--- config.mk ---
export PLATFORM = ihp-sg13g2
export DESIGN_NAME = multi_key_led
export DESIGN_NICKNAME = d
export VERILOG_FILES = /design/src/rtl/multi_key_led.sv
export SDC_FILE = /design/constraint.sdc
export NUM_CORES = 1
export LEC_CHECK = 0
export ABC_AREA = 1
export BUFFER_PORTS_ARGS = -buffer_cell sg13g2_buf_4
export CAP_MARGIN = 20
export CORE_UTILIZATION = 50
export CTS_CLUSTER_DIAMETER = 40
export CTS_CLUSTER_SIZE = 4
export DETAILED_ROUTE_END_ITERATION = 10
export PLACE_DENSITY = 0.72
export SYNTH_ARGS = -nofsm -noshare
export SYNTH_HDL_FRONTEND = slang
export SYNTH_SLANG_ARGS = --single-unit
--- constraint.sdc ---
create_clock -name sys_clk -period 1.53 [get_ports sys_clk]
set_clock_uncertainty 0.1 [all_clocks]
set_input_delay 0.153 -clock sys_clk [delete_from_list [all_inputs] [get_ports sys_clk]]
set_output_delay 0.153 -clock sys_clk [all_outputs]
set_load 0.1 [all_outputs]
--- src/rtl/multi_key_led.sv ---
// Multi-channel key debouncer with per-channel LED mode FSM (OFF/ON/SLOW/FAST).
// One shared blink timer keeps all blinking channels phase-aligned.

module multi_key_led_ch #(
    parameter int DEBOUNCE_CYC = 1000000,
    parameter int CW           = 20
) (
    input  logic       clk,
    input  logic       rst,
    input  logic       key,
    input  logic       slow_phase,
    input  logic       fast_phase,
    output logic       led,
    output logic [1:0] mode,
    output logic       press
);
    typedef enum logic [1:0] {OFF = 2'b00, ON = 2'b01, SLOW = 2'b10, FAST = 2'b11} mode_t;

    logic [1:0]    sync;
    logic          deb;
    logic [CW-1:0] cnt;
    logic          accept;
    logic          fall;
    mode_t         state;
    mode_t         state_nxt;

    // A change is taken only once the synchronised key has disagreed for DEBOUNCE_CYC edges.
    assign accept = (sync[1] != deb) && (cnt == CW'(DEBOUNCE_CYC - 1));
    assign fall   = accept && !sync[1];

    always_ff @(posedge clk) begin
        if (rst) begin
            sync <= 2'b11;
            deb  <= 1'b1;
            cnt  <= '0;
        end else begin
            sync <= {sync[0], key};
            if (sync[1] == deb) begin
                cnt <= '0;
            end else if (accept) begin
                deb <= sync[1];
                cnt <= '0;
            end else begin
                cnt <= cnt + 1'b1;
            end
        end
    end

    always_ff @(posedge clk) begin
        if (rst) state <= OFF;
        else     state <= state_nxt;
    end

    always_comb begin
        state_nxt = state;
        if (fall) begin
            unique case (state)
                OFF:  state_nxt = ON;
                ON:   state_nxt = SLOW;
                SLOW: state_nxt = FAST;
                FAST: state_nxt = OFF;
            endcase
        end
    end

    always_comb begin
        mode = state;
    end

    always_ff @(posedge clk) begin
        if (rst) begin
            press <= 1'b0;
            led   <= 1'b0;
        end else begin
            press <= fall;
            unique case (state)
                OFF:  led <= 1'b0;
                ON:   led <= 1'b1;
                SLOW: led <= slow_phase;
                FAST: led <= fast_phase;
            endcase
        end
    end
endmodule

module multi_key_led #(
    parameter int N_CH           = 2,
    parameter int DEBOUNCE_CYC   = 1000000,
    parameter int BLINK_HALF_CYC = 25000000
) (
    input  logic              sys_clk,
    input  logic              sys_rst,
    input  logic [N_CH-1:0]   keys,
    output logic [N_CH-1:0]   leds,
    output logic [2*N_CH-1:0] mode_o,
    output logic [N_CH-1:0]   press_o
);
    localparam int CW = (DEBOUNCE_CYC > 1) ? $clog2(DEBOUNCE_CYC) : 1;
    localparam int BW = $clog2(BLINK_HALF_CYC);

    logic [BW-1:0] blink_cnt;
    logic          slow_phase;
    logic          fast_phase;

    // Fast phase toggles at mid-period as well as on wrap, so it runs at twice the slow rate.
    always_ff @(posedge sys_clk) begin
        if (sys_rst) begin
            blink_cnt  <= '0;
            slow_phase <= 1'b0;
            fast_phase <= 1'b0;
        end else if (blink_cnt == BW'(BLINK_HALF_CYC - 1)) begin
            blink_cnt  <= '0;
            slow_phase <= ~slow_phase;
            fast_phase <= ~fast_phase;
        end else begin
            blink_cnt <= blink_cnt + 1'b1;
            if (blink_cnt == BW'(BLINK_HALF_CYC / 2 - 1))
                fast_phase <= ~fast_phase;
        end
    end

    for (genvar i = 0; i < N_CH; i++) begin : g_ch
        multi_key_led_ch #(
            .DEBOUNCE_CYC (DEBOUNCE_CYC),
            .CW           (CW)
        ) u_ch (
            .clk        (sys_clk),
            .rst        (sys_rst),
            .key        (keys[i]),
            .slow_phase (slow_phase),
            .fast_phase (fast_phase),
            .led        (leds[i]),
            .mode       (mode_o[2*i +: 2]),
            .press      (press_o[i])
        );
    end
endmodule

# Word level (Yosys, flattened, before mapping)
# Index checks and enable logic that the tools add are counted.
[totals]
word_cells = 56
output_inout_bits = 8
register_bits = 81
[classes]
addsub = 3
n_bitwise = 4
reduce_logical = 14
n_eq_ne = 14
muxes = 6
[op_table]
columns = ["cell", "count"]
rows = [
  ["20-bit by 1-bit adder with 20-bit output (second input constant)", 2],
  ["20-bit equality test (second input constant)", 2],
  ["25-bit by 1-bit adder with 25-bit output (second input constant)", 1],
  ["25-bit by 24-bit equality test with 1-bit output (second input constant)", 1],
  ["25-bit equality test (second input constant)", 1],
  ["2-bit one-hot mux with 4 select lines", 2],
  ["2-bit equality test (second input constant)", 4],
  ["1-bit one-hot mux with 4 select lines", 2],
  ["3-bit OR reduction", 2],
  ["2-bit by 1-bit equality test with 1-bit output (second input constant)", 2],
  ["1-bit logical AND", 4],
  ["2-bit zero test", 2],
  ["1-bit inverter", 4],
  ["2-bit AND reduction", 2],
  ["1-bit equality test", 2],
  ["1-bit zero test", 2],
  ["1-bit two-way mux", 2],
  ["1-bit != test", 2],
  ["2-bit nonzero test", 1],
  ["2-bit OR reduction", 1],
]

# Longest topological paths before layout
# Gate-level depths: netlist of the first run.
[logic_depth]
depth_word = 3
mapped_depth = 16
ltp_nobuf = 16

# Cells and area by module
# From an unflattened synthesis of the first run, not the netlist that was laid out.
[hier_totals]
cells_unflattened = 421
hier_area_um2 = 6747.8
[modules_own_cells]
columns = ["mod", "seq_area_each_um2", "cells_each", "instances", "area_per_inst_um2"]
rows = [
  ["multi_key_led_ch", 1322.7, 135, 2, 2208.1],
  ["multi_key_led", 1322.7, 151, 1, 2331.5],
]

# Least setup slack after synthesis of the first run
# No wires, ideal clock.
[synth_path]
path_type = "reg-to-reg"
start = "reg blink_cnt[0]"
end = "reg blink_cnt[21]"
t_required_ps = 1301
arrival_time_ps = 1439
synth_period_minus_slack_ps = 1668
path_stages_with_launch = 17
setup_ps = 129
path_slack_ps = -138
cell_sequence = "dfrbpq_1 > nand2_1 > nor2b_2 > nand2_2 > nor3_2 > nand2_1 > nor3_2 > nand2_1 > nor2b_2 > nand2_1 > nor2_2 > nand2_1 > inv_1 > nand2_1 > nor2b_1 > nor2_1 > nor3_1"
[synth_between]
elab_chain_len = 2
elab_cells_between_ends = 3
cone_classes = "add/sub (1); eq/ne (1); reduce/logical (1)"
[synth_rtl]
columns = ["element", "line", "source"]
rows = [
  ["start: declaration", "101", "logic [BW-1:0] blink_cnt;"],
  ["start signal: assignment", "116", "blink_cnt <= blink_cnt + 1'b1;"],
  ["parallel branches: the longest is 2 deep, another holds 25-bit by 1-bit adder with 25-bit output", "n/a", ""],
]
# Several ways; the timed one is not identified.
# A chain may end at the register's enable or synchronous reset.

# Worst setup path in the final report of the first run
[layout_path]
start = "reg g_ch[0].u_ch.cnt[0]"
end = "reg g_ch[0].u_ch.cnt[18]"
[layout_between]
elab_chain_len = 3
elab_cells_between_ends = 4
cone_classes = "add/sub (1); eq/ne (1); reduce/logical (2)"
[layout_rtl]
columns = ["element", "line", "source"]
rows = [
  ["start: declaration", "21", "logic [CW-1:0] cnt;"],
  ["start signal: assignment", "44", "cnt <= cnt + 1'b1;"],
  ["parallel branches: the longest is 3 deep, another holds 20-bit by 1-bit adder with 20-bit output", "n/a", ""],
]
# Several ways; the timed one is not identified.

==> results.ini, run 1 <==
[route]
drtAntennaViolNets=0
drtIter0Drc=143
vias=3146
routed_wl_mm=10.7
dr.pass1.iters=4
drt-wirelength-per-cell_um=16.9
drc=0
vias_per_cell=4.99

[place]
port_buffers=11
dp_slack_ns=-0.0894
dp_cells=541
hpwl_mm=7.19
placed_area_sq_um=7720
gp_congestion=0.436

[cells_and_area]
diodes=0
final_common_cell=tiehi
areaGrowthSynthToFinish_pct=32.7
fin_cells=631
final_cell_mix=tiehi, buf_1, dfrbpq_1, inv_1, nor2_1
fillers=634
fin_nets=622
post-route-util_pct=68.3
drive_gt1_share_pct=21.7
final_area_sq_um=8950

[sta]
layout_min_cycle_time_ns=1.65
setup-tns-final_ns=-0.953
rsz0062_at_grt=true
finalCritPeriodShare_pct=108
finalSetupViolCount=15
drv_slew=0
tightest_slew_ns=0.190
drv_fanout=1
holdWs_ns=0.166
maxSlewHeadroom_pct=92.4
max_freq_ghz=0.606
setup_slack_ns=-0.121
hold_viol_final=0

[critical_path]
crit_family=simple AND/OR/NAND/NOR gates
path_common_cell=nor3_2
crit_path_end_kind=register
path_cells=nand2_2 -> nor3_2 -> nand4_1 -> nor3_2 -> nand3_1 -> nor3_2 -> nand3_1 -> nor3_2 -> buf_1 -> o21ai_1 -> nor2b_1
worstPathMaxFanout=4
crit_buf_inv=1
startpoint_type=register
cp.required_ns=1.64
critPathKind=reg -> reg
max_stage_delay_ns=0.19
crit_arrival_ns=1.76
slowest_stage=dfrbpq_2

[power_and_ir_drop]
switching_power_mw=0.618
ir_worst_vdd_mv=6.19
clkPwrFrac_pct=31.9
seq_power_share_pct=66.3
power.share.switching_pct=14.3
internal_power_mw=3.70
p_comb_share_pct=1.7
p_leak_nw=305
powerDensity_nw_per_um2=482
p_total_mw=4.32

[floorplan]
row_count=30
die-area_sq_um=22900
die_h_um=151
die_w_um=151
taps=0
io_pins=12
start_util_pct=51.5
core_sq_um=13100

[global_routing]
antenna_found_initial=0
grt_usage_pct=6.76
grt_max_degree=17
grt_overflow=0
grt_pass1_wl_mm=17.7
grt_pass1_vias=3156

[synth]
ys_types=25
syn_area_per_cell_sq_um=16.0
ys_seq_elements=81
syn_area_sq_um=6750
yosysSeqAreaShare_pct=58.8
ys.flop_type=dfrbpq_1
yosys_warnings=1
synth_cells=421

[job]
cap_violations=0

[clock_network]
cts-root-buf=buf_4
cts_max_level=4
cts.clk_slew.worst_paths_ns=0.03
cts_made_buffers=17
tritoncts=built
clockBufferDepth=2
insertion_delay_ns=0.33
cts.sinks=81

[run_status]
failed_checks=max-fanout violations, negative setup slack
status=complete, but fails checks

[min_path]
hp-class=reg -> reg

-- per-layer routing --
layer,global-route usage (%),share of wire [%],wire length (um)
Metal5,0,0,0
Metal4,0.162,3.4,359
Metal3,10.2,38,4080
Metal2,17.6,58,6230
-- kinds of logic after synthesis --
| logic type | Yosys count | synth area share [%] |
|---|---|---|
| simple gates | 244 | 31.7 |
| flops | 81 | 58.8 |
| other cells | 1 | 0.108 |
| compound gates | 18 | 2.42 |
| buf+inv | 75 | 6.53 |
| xor+xnor | 2 | 0.430 |
-- area by class of cell --
class / instances / area [sq um] / share of cell area, %
clock buffer: 17 / 392 / 4.38
clock inverter: 15 / 81.6 / 0.912
inverter: 66 / 377 / 4.21
multi-input combinational: 264 / 2590 / 29.0
sequential: 81 / 3980 / 44.5
tie: 81 / 588 / 6.57
timing repair buffer: 107 / 942 / 10.5
-- cells in the mapped netlist, drive strengths merged (2+ instances only) --
master,number,area (sq um)
nor2,81,595
nand2,41,312
a21oi,12,109
inv,66,361
and3,2,25.4
and2,5,45.4
nor4,6,65.3
o21ai,6,54.4
nand3,7,63.5
nand4,9,98.0
nor2b,9,92.5
buf,9,79.8
xor2,2,29.0
nor3,74,744
nand2b,7,63.5
dfrbpq,81,3970
nand3b,2,25.4
-- what timing repair did --
action                                 4_1_cts  5_1_grt
resized for setup                           17       62
setup endpoints to repair                   21       62
hold buffers                                 3        0
pin swaps                                   13       17
endpoints found under the hold margin        7        0
setup buffers                               60       46
-- power by group through the flow --
| stage | combinational [mW] | clock, mW | sequential [mW] |
|---|---|---|---|
| 3_3_place_gp | 0.0572 | 0 | 2.89 |
| 2_1_floorplan | 0.0448 | 0 | 2.89 |
| 5_1_grt | 0.0865 | 1.51 | 2.86 |
| 6_report | 0.0750 | 1.38 | 2.86 |
| 3_5_place_dp | 0.0580 | 0 | 2.89 |
| 4_1_cts | 0.0661 | 1.42 | 2.86 |
-- sequential cells by signal, summed over array words and instances, names as in the netlist --
| name | flops |
|---|---|
| fast_phase | 1 |
| g_ch.u_ch.sync | 4 |
| g_ch.u_ch.led | 2 |
| g_ch.u_ch.mode | 4 |
| g_ch.u_ch.cnt | 40 |
| g_ch.u_ch.deb | 2 |
| slow_phase | 1 |
| g_ch.u_ch.press | 2 |
| blink_cnt | 25 |
-- worst paths after layout --
| path | endpoint | slack (ns) | startpoint | depth (start not counted) |
|---|---|---|---|---|
| worst max register to register | g_ch[0].u_ch.cnt[18]$_SDFF_PP0_ | -0.12 | g_ch[0].u_ch.cnt[0]$_SDFF_PP0_ | 11 |
| worst min register to register | g_ch[0].u_ch.sync[1]$_SDFF_PP1_ | 0.17 | g_ch[0].u_ch.sync[0]$_SDFF_PP1_ | 1 |
| worst max-delay path | g_ch[0].u_ch.cnt[18]$_SDFF_PP0_ | -0.12 | g_ch[0].u_ch.cnt[0]$_SDFF_PP0_ | 11 |
| worst min-delay path | g_ch[0].u_ch.sync[1]$_SDFF_PP1_ | 0.17 | g_ch[0].u_ch.sync[0]$_SDFF_PP1_ | 1 |
(Power assumes the default switching activity.)
==> run 2: changes to the inputs <==
==> constraint.sdc (replaced) <==
create_clock -name sys_clk -period 1.53 [get_ports sys_clk]
set_clock_uncertainty 0.1 [all_clocks]
set_input_delay 0.306 -clock sys_clk [delete_from_list [all_inputs] [get_ports sys_clk]]
set_output_delay 0.306 -clock sys_clk [all_outputs]
set_load 0.1 [all_outputs]
==> run 2 against run 1 <==
The flow still finishes with violations (max-fanout violations, negative setup slack). Sequential share of layout area grew 1.3 points. Total power barely moved. Clock power barely moved. Maximum frequency shrank 0.67%. Critical path type unchanged. Critical path depth rose by 1. Hold slack got worse by 0.13 ns. Via count decreased by 2.5%. Clock-buffer cell count did not move. Largest power group unchanged. Sequential cell count is the same.
==> results.ini, run 2 (synthesis gave the netlist of run 1 again) <==
[route]
highest_layer=Metal4
wl_metal2_mm=6.18  ; -0.79%
dr_wl_metal3_mm=3.92  ; -4.0%
dr.pass1.iters=4  ; unchanged
vias=3067  ; -2.5%
drtIter0Drc=141  ; -1.4%
drtAntennaViolNets=0  ; unchanged
wl_metal4_um=288  ; -20%
drt-wirelength-per-cell_um=17.1  ; +1.0%
drc=0  ; unchanged
vias_per_cell=5.04  ; +1.2%
routed_wl_mm=10.4  ; -2.6%

[job]
cap_violations=0  ; unchanged

[power_and_ir_drop]
switching_power_mw=0.619  ; +0.20%
p_comb_share_pct=1.6  ; about the same
internal_power_mw=3.70  ; about the same
power.share.switching_pct=14.3  ; +0.036 points
powerDensity_nw_per_um2=496  ; +2.8%
ir_worst_vdd_mv=6.38  ; +3.1%
seq_power_share_pct=66.4  ; about the same
p_leak_nw=316  ; +3.5%
clkPwrFrac_pct=32.0  ; about the same
p_total_mw=4.32  ; about the same

[run_status]
status=complete, but fails checks
failed_checks=max-fanout violations, negative setup slack

[critical_path]
crit_buf_inv=2  ; +1
max_stage_delay_ns=0.19  ; about the same
critPathKind=reg -> reg
cp.required_ns=1.63  ; about the same
crit_arrival_ns=1.76  ; about the same
slowest_stage=dfrbpq_2
path_cells=nand2_2 -> nor3_2 -> nand4_1 -> nor3_2 -> nand3_1 -> nor3_2 -> nand3_1 -> buf_1 -> nor2_2 -> buf_1 -> nor2_1 -> nor3_2
path_common_cell=nor3_2
startpoint_type=register
crit_family=simple AND/OR/NAND/NOR gates
crit_path_end_kind=register
worstPathMaxFanout=2  ; -2

[floorplan]
core_sq_um=13100  ; unchanged
die-area_sq_um=22900  ; unchanged
die_w_um=151  ; unchanged
io_pins=12  ; unchanged
die_h_um=151  ; unchanged
taps=0  ; unchanged
start_util_pct=51.5  ; unchanged
row_count=30  ; unchanged

[clock_network]
clockBufferDepth=2  ; unchanged
tritoncts=built
cts-root-buf=buf_4
cts.clk_slew.worst_paths_ns=0.03  ; about the same
cts.sinks=81  ; unchanged
cts_max_level=4  ; unchanged
insertion_delay_ns=0.33  ; about the same
cts_made_buffers=17  ; unchanged

[place]
gp_congestion=0.436  ; unchanged
placed_area_sq_um=7730  ; about the same
hpwl_mm=7.46  ; +3.7%
port_buffers=11  ; unchanged

[cells_and_area]
drive_gt1_share_pct=19.6  ; -2.1 points
largest_register_ffs=40  ; unchanged
areaGrowthSynthToFinish_pct=28.9
fin_nets=599  ; -3.7%
top_regs=g_ch.u_ch.cnt x40, blink_cnt x25
fillers=662  ; +4.4%
final_area_sq_um=8700  ; -2.8%
diodes=0  ; unchanged
final_cell_mix=tiehi, inv_1, dfrbpq_1, nor2_1, buf_1
post-route-util_pct=66.3  ; -1.9 points
final_common_cell=tiehi
top_register=g_ch.u_ch.cnt

[sta]
drv_slew=0  ; unchanged
rsz0062_at_grt=true
drv_fanout=1  ; unchanged
maxSlewHeadroom_pct=92.6  ; +0.18 points
finalCritPeriodShare_pct=109  ; +0.73 points
layout_min_cycle_time_ns=1.66  ; +0.0112 ns
tightest_slew_ns=0.185  ; -0.00458 ns
finalSetupViolCount=14  ; -1
setup_slack_ns=-0.133  ; -0.0112 ns
max_freq_ghz=0.601  ; -0.67%
hold_viol_final=0  ; unchanged

[global_routing]
grt_pass1_vias=3079  ; -2.4%
grt_pass1_wl_mm=17.2  ; -2.8%
grt_usage_pct=6.53  ; -0.23 points
grt_max_degree=17  ; unchanged
grt_overflow=0  ; unchanged
antenna_found_initial=0  ; unchanged

[min_path]
hp-class=in -> reg

-- run 2: changes by cell type in the layout (fill, tap and decap cells not counted), sizes merged --
cell / before / now
buf: 121 / 101
dlygate4sd3: 3 / 0
-- run 2: area by class of cell --
type,instances,area (sq um),share of cell area [%]
clock buffers,17,392,4.50
multi-input cells,264,2520,28.9
clock inverters,15,81.6,0.938
tie cells,81,588,6.76
inverters,66,383,4.40
flip-flops and latches,81,3980,45.8
repair buffers,84,757,8.69
-- run 2: power groups by stage --
| stage | logic [mW] | clock network, mW | registers [mW] |
|---|---|---|---|
| finish | 0.0696 | 1.38 | 2.86 |
| global route | 0.0817 | 1.50 | 2.86 |
| CTS | 0.0599 | 1.42 | 2.86 |
| detailed placement | 0.0586 | 0 | 2.89 |
| global placement | 0.0581 | 0 | 2.89 |
| floorplan | 0.0448 | 0 | 2.89 |
-- run 2: repair_timing --
item	in CTS	in global routing
gates resized for setup	16	48
setup buffers	29	16
endpoints found under the setup margin	30	55
hold endpoints to repair	0	0
pin swaps	6	16
hold buffers	0	0
-- run 2: worst paths after layout --
kind,cells past startpoint,to,startpoint,slack [ns]
min,2,g_ch[0].u_ch.sync[0]$_SDFF_PP1_,keys[0],0.04
max reg2reg,12,g_ch[0].u_ch.cnt[16]$_SDFF_PP0_,g_ch[0].u_ch.cnt[0]$_SDFF_PP0_,-0.13
min reg2reg,1,g_ch[0].u_ch.sync[1]$_SDFF_PP1_,g_ch[0].u_ch.sync[0]$_SDFF_PP1_,0.17
max,12,g_ch[0].u_ch.cnt[16]$_SDFF_PP0_,g_ch[0].u_ch.cnt[0]$_SDFF_PP0_,-0.13
-- run 2: layer usage --
| metal | track usage [%] | vias to the layer above |
|---|---|---|
| Metal5 | 0 | - |
| Metal4 | 0.122 | 0 |
| Metal3 | 9.44 | 64 |
| Metal2 | 17.5 | 1307 |
| Metal1 | - | 1696 |
-- run 2: stage by stage --
step	cells	hold slack [ns]	setup TNS [ns]	worst slack (ns)
floorplan	501	0.146	-0.742	-0.125
global placement	542	0.156	-0.0899	-0.0370
detailed placement	542	0.159	-1.13	-0.142
CTS	600	0.0255	-0.426	-0.0962
global route	608	0.0251	-3.64	-0.287
finish	608	0.0385	-0.952	-0.133
==> run 3: changes to the inputs <==
clock period = 1.5 ns   (was 1.53 ns; I/O delays follow)
==> run 3 against run 2 <==
The flow still finishes with violations (max-fanout violations, negative setup slack). Highest routed layer is now Metal5. Total power grew 2.2%. Design area grew 6.2%. Largest cell class unchanged. Register-to-register slack lost 0.03 ns. Clock power is essentially flat. Clock-buffer cell count is the same. Die area is the same. Largest power group unchanged. Critical path depth grew 4. Critical path type unchanged. Sequential share of layout area shrank 2.7 points. Combinational power grew 11%. Maximum frequency is essentially flat.
==> results.ini, run 3 (synthesis gave the netlist of run 1 again) <==
[run_status]
status=complete, but fails checks
failed_checks=max-fanout violations, negative setup slack

[job]
cap_violations=0  ; unchanged

[clock_network]
clockBufferDepth=2  ; unchanged
cts.sinks=81  ; unchanged
cts.clk_slew.worst_paths_ns=0.03  ; about the same
insertion_delay_ns=0.33  ; about the same
cts_max_level=4  ; unchanged
cts-root-buf=buf_4
cts_made_buffers=17  ; unchanged
tritoncts=built

[sta]
layout_min_cycle_time_ns=1.66  ; +0.00118 ns
drv_fanout=1  ; unchanged
max_freq_ghz=0.601  ; about the same
setup-tns-final_ns=-1.91  ; -0.960 ns
rsz0062_at_grt=true
hold_viol_final=0  ; unchanged
tightest_slew_ns=0.189  ; +0.00361 ns
finalCritPeriodShare_pct=111  ; +2.3 points
finalSetupViolCount=21  ; +7
drv_slew=0  ; unchanged
maxSlewHeadroom_pct=92.5  ; -0.14 points
setup_slack_ns=-0.164  ; -0.0312 ns

[critical_path]
crit_arrival_ns=1.78  ; +0.02 ns
crit_cells=16  ; +4
r2r_cells=16  ; +4
startpoint_type=register
worstPathMaxFanout=4  ; +2
r2r-end=blink_cnt[24]$_SDFF_PP0_
slowest_stage=dfrbpq_2
crit_buf_inv=1  ; -1
startpoint=blink_cnt[0]$_SDFF_PP0_
crit_path_end_kind=register
path_cells=nand2_2 -> nor2b_2 -> buf_1 -> nand2_2 -> nor3_2 -> nand2_2 -> nor3_2 -> nand2_2 -> nor2b_2 -> nand2_2 -> nor2_2 -> nand2_2 -> nor2_2 -> nand2_2 -> nor2_2 -> nor3_2
crit_family=simple AND/OR/NAND/NOR gates
regToRegSetupSlack_ns=-0.16  ; -0.03 ns
max_stage_delay_ns=0.19  ; about the same
r2r-start=blink_cnt[0]$_SDFF_PP0_
path_common_cell=nand2_2
cp.required_ns=1.62  ; about the same
critPathKind=reg -> reg
endpoint=blink_cnt[24]$_SDFF_PP0_

[place]
dp_cells=557  ; +2.8%
port_buffers=11  ; unchanged
placed_area_sq_um=7870  ; +1.8%
gp_congestion=0.436  ; unchanged
hpwl_mm=7.16  ; -4.0%

[power_and_ir_drop]
ir_worst_vdd_mv=8.99  ; +41%
p_total_mw=4.41  ; +2.2%
p_leak_nw=294  ; -7.1%
powerDensity_nw_per_um2=478  ; -3.7%

[floorplan]
taps=0  ; unchanged
die_w_um=151  ; unchanged
io_pins=12  ; unchanged
start_util_pct=51.5  ; unchanged
row_count=30  ; unchanged
die_h_um=151  ; unchanged
core_sq_um=13100  ; unchanged
die-area_sq_um=22900  ; unchanged

[global_routing]
antenna_found_initial=0  ; unchanged
grt_max_degree=17  ; unchanged
grt_usage_pct=6.78  ; +0.24 points
grt_pass1_vias=3290  ; +6.9%
grt_pass1_wl_mm=17.9  ; +3.7%
grt_overflow=0  ; unchanged

[cells_and_area]
final_common_cell=buf_1
top_register=g_ch.u_ch.cnt
top_regs=g_ch.u_ch.cnt x40, blink_cnt x25
largest_register_ffs=40  ; unchanged
areaGrowthSynthToFinish_pct=36.9
post-route-util_pct=70.4  ; +4.1 points
fillers=614  ; -7.3%
final_area_sq_um=9240  ; +6.2%
fin_cells=657  ; +8.1%
diodes=0  ; unchanged
fin_nets=648  ; +8.2%
final_cell_mix=buf_1, tiehi, dfrbpq_1, inv_1, nor2_1
drive_gt1_share_pct=24.2  ; +4.6 points

[route]
routed_wl_mm=10.9  ; +5.4%
vias_per_cell=4.88  ; -3.3%
drtAntennaViolNets=0  ; unchanged
vias=3206  ; +4.5%
dr.pass1.iters=4  ; unchanged
drc=0  ; unchanged
drt-wirelength-per-cell_um=16.7  ; -2.4%
drtIter0Drc=140  ; -0.71%

[min_path]
hp-class=in -> reg

## run 3: cell count changes in the layout (fill, tap and decap cells not counted), sizes merged
cell,before,now
buf,101,150
## run 3: through the flow
step	worst slack (ns)	hold slack (ns)
2_1_floorplan	-0.155	0.146
3_3_place_gp	-0.0652	0.157
3_5_place_dp	-0.138	0.158
4_1_cts	-0.0963	0.0137
5_1_grt	-0.323	0.00163
6_report	-0.164	0.0318
## run 3: how the worst min path moves through the flow
| stage | startpoint | endpoint | slack, ns | cells past startpoint |
|---|---|---|---|---|
| after floorplan | blink_cnt[0]$_SDFF_PP0_ | blink_cnt[0]$_SDFF_PP0_ | 0.15 | 1 |
| after global routing | keys[0] | g_ch[0].u_ch.sync[0]$_SDFF_PP1_ | 0.002 | 2 |
| after global placement | g_ch[1].u_ch.sync[0]$_SDFF_PP1_ | g_ch[1].u_ch.sync[1]$_SDFF_PP1_ | 0.16 | 1 |
| final | keys[1] | g_ch[1].u_ch.sync[0]$_SDFF_PP1_ | 0.03 | 2 |
| after detailed placement | g_ch[1].u_ch.sync[0]$_SDFF_PP1_ | g_ch[1].u_ch.sync[1]$_SDFF_PP1_ | 0.16 | 1 |
| after CTS | keys[0] | g_ch[0].u_ch.sync[0]$_SDFF_PP1_ | 0.01 | 2 |
## run 3: power breakdown
group          switching (mW)  internal, mW
logic                  0.0539        0.0237
clock network           0.579         0.833
registers             0.00378          2.92
total                   0.637          3.77
## run 3: layout make-up
type	instances	area, sq um	share of cell area [%]
Tie cell	81	588	6.36
Multi-Input combinational cell	264	2650	28.7
Inverter	66	385	4.16
Timing Repair Buffer	133	1160	12.5
Clock inverter	15	81.6	0.884
Sequential cell	81	3980	43.1
Clock buffer	17	392	4.24
## run 3: what timing repair did
| action | CTS | global route |
|---|---|---|
| gates resized for setup | 25 | 77 |
| hold buffers | 0 | 0 |
| endpoints found under the setup margin | 20 | 62 |
| setup buffers | 62 | 117 |
| pin swaps | 18 | 27 |
## run 3: metal layers
layer	global-route usage, %	wire length, um
Metal2	18.5	6740
Metal4	0.244	328
Metal3	9.43	3860
Metal5	0	13
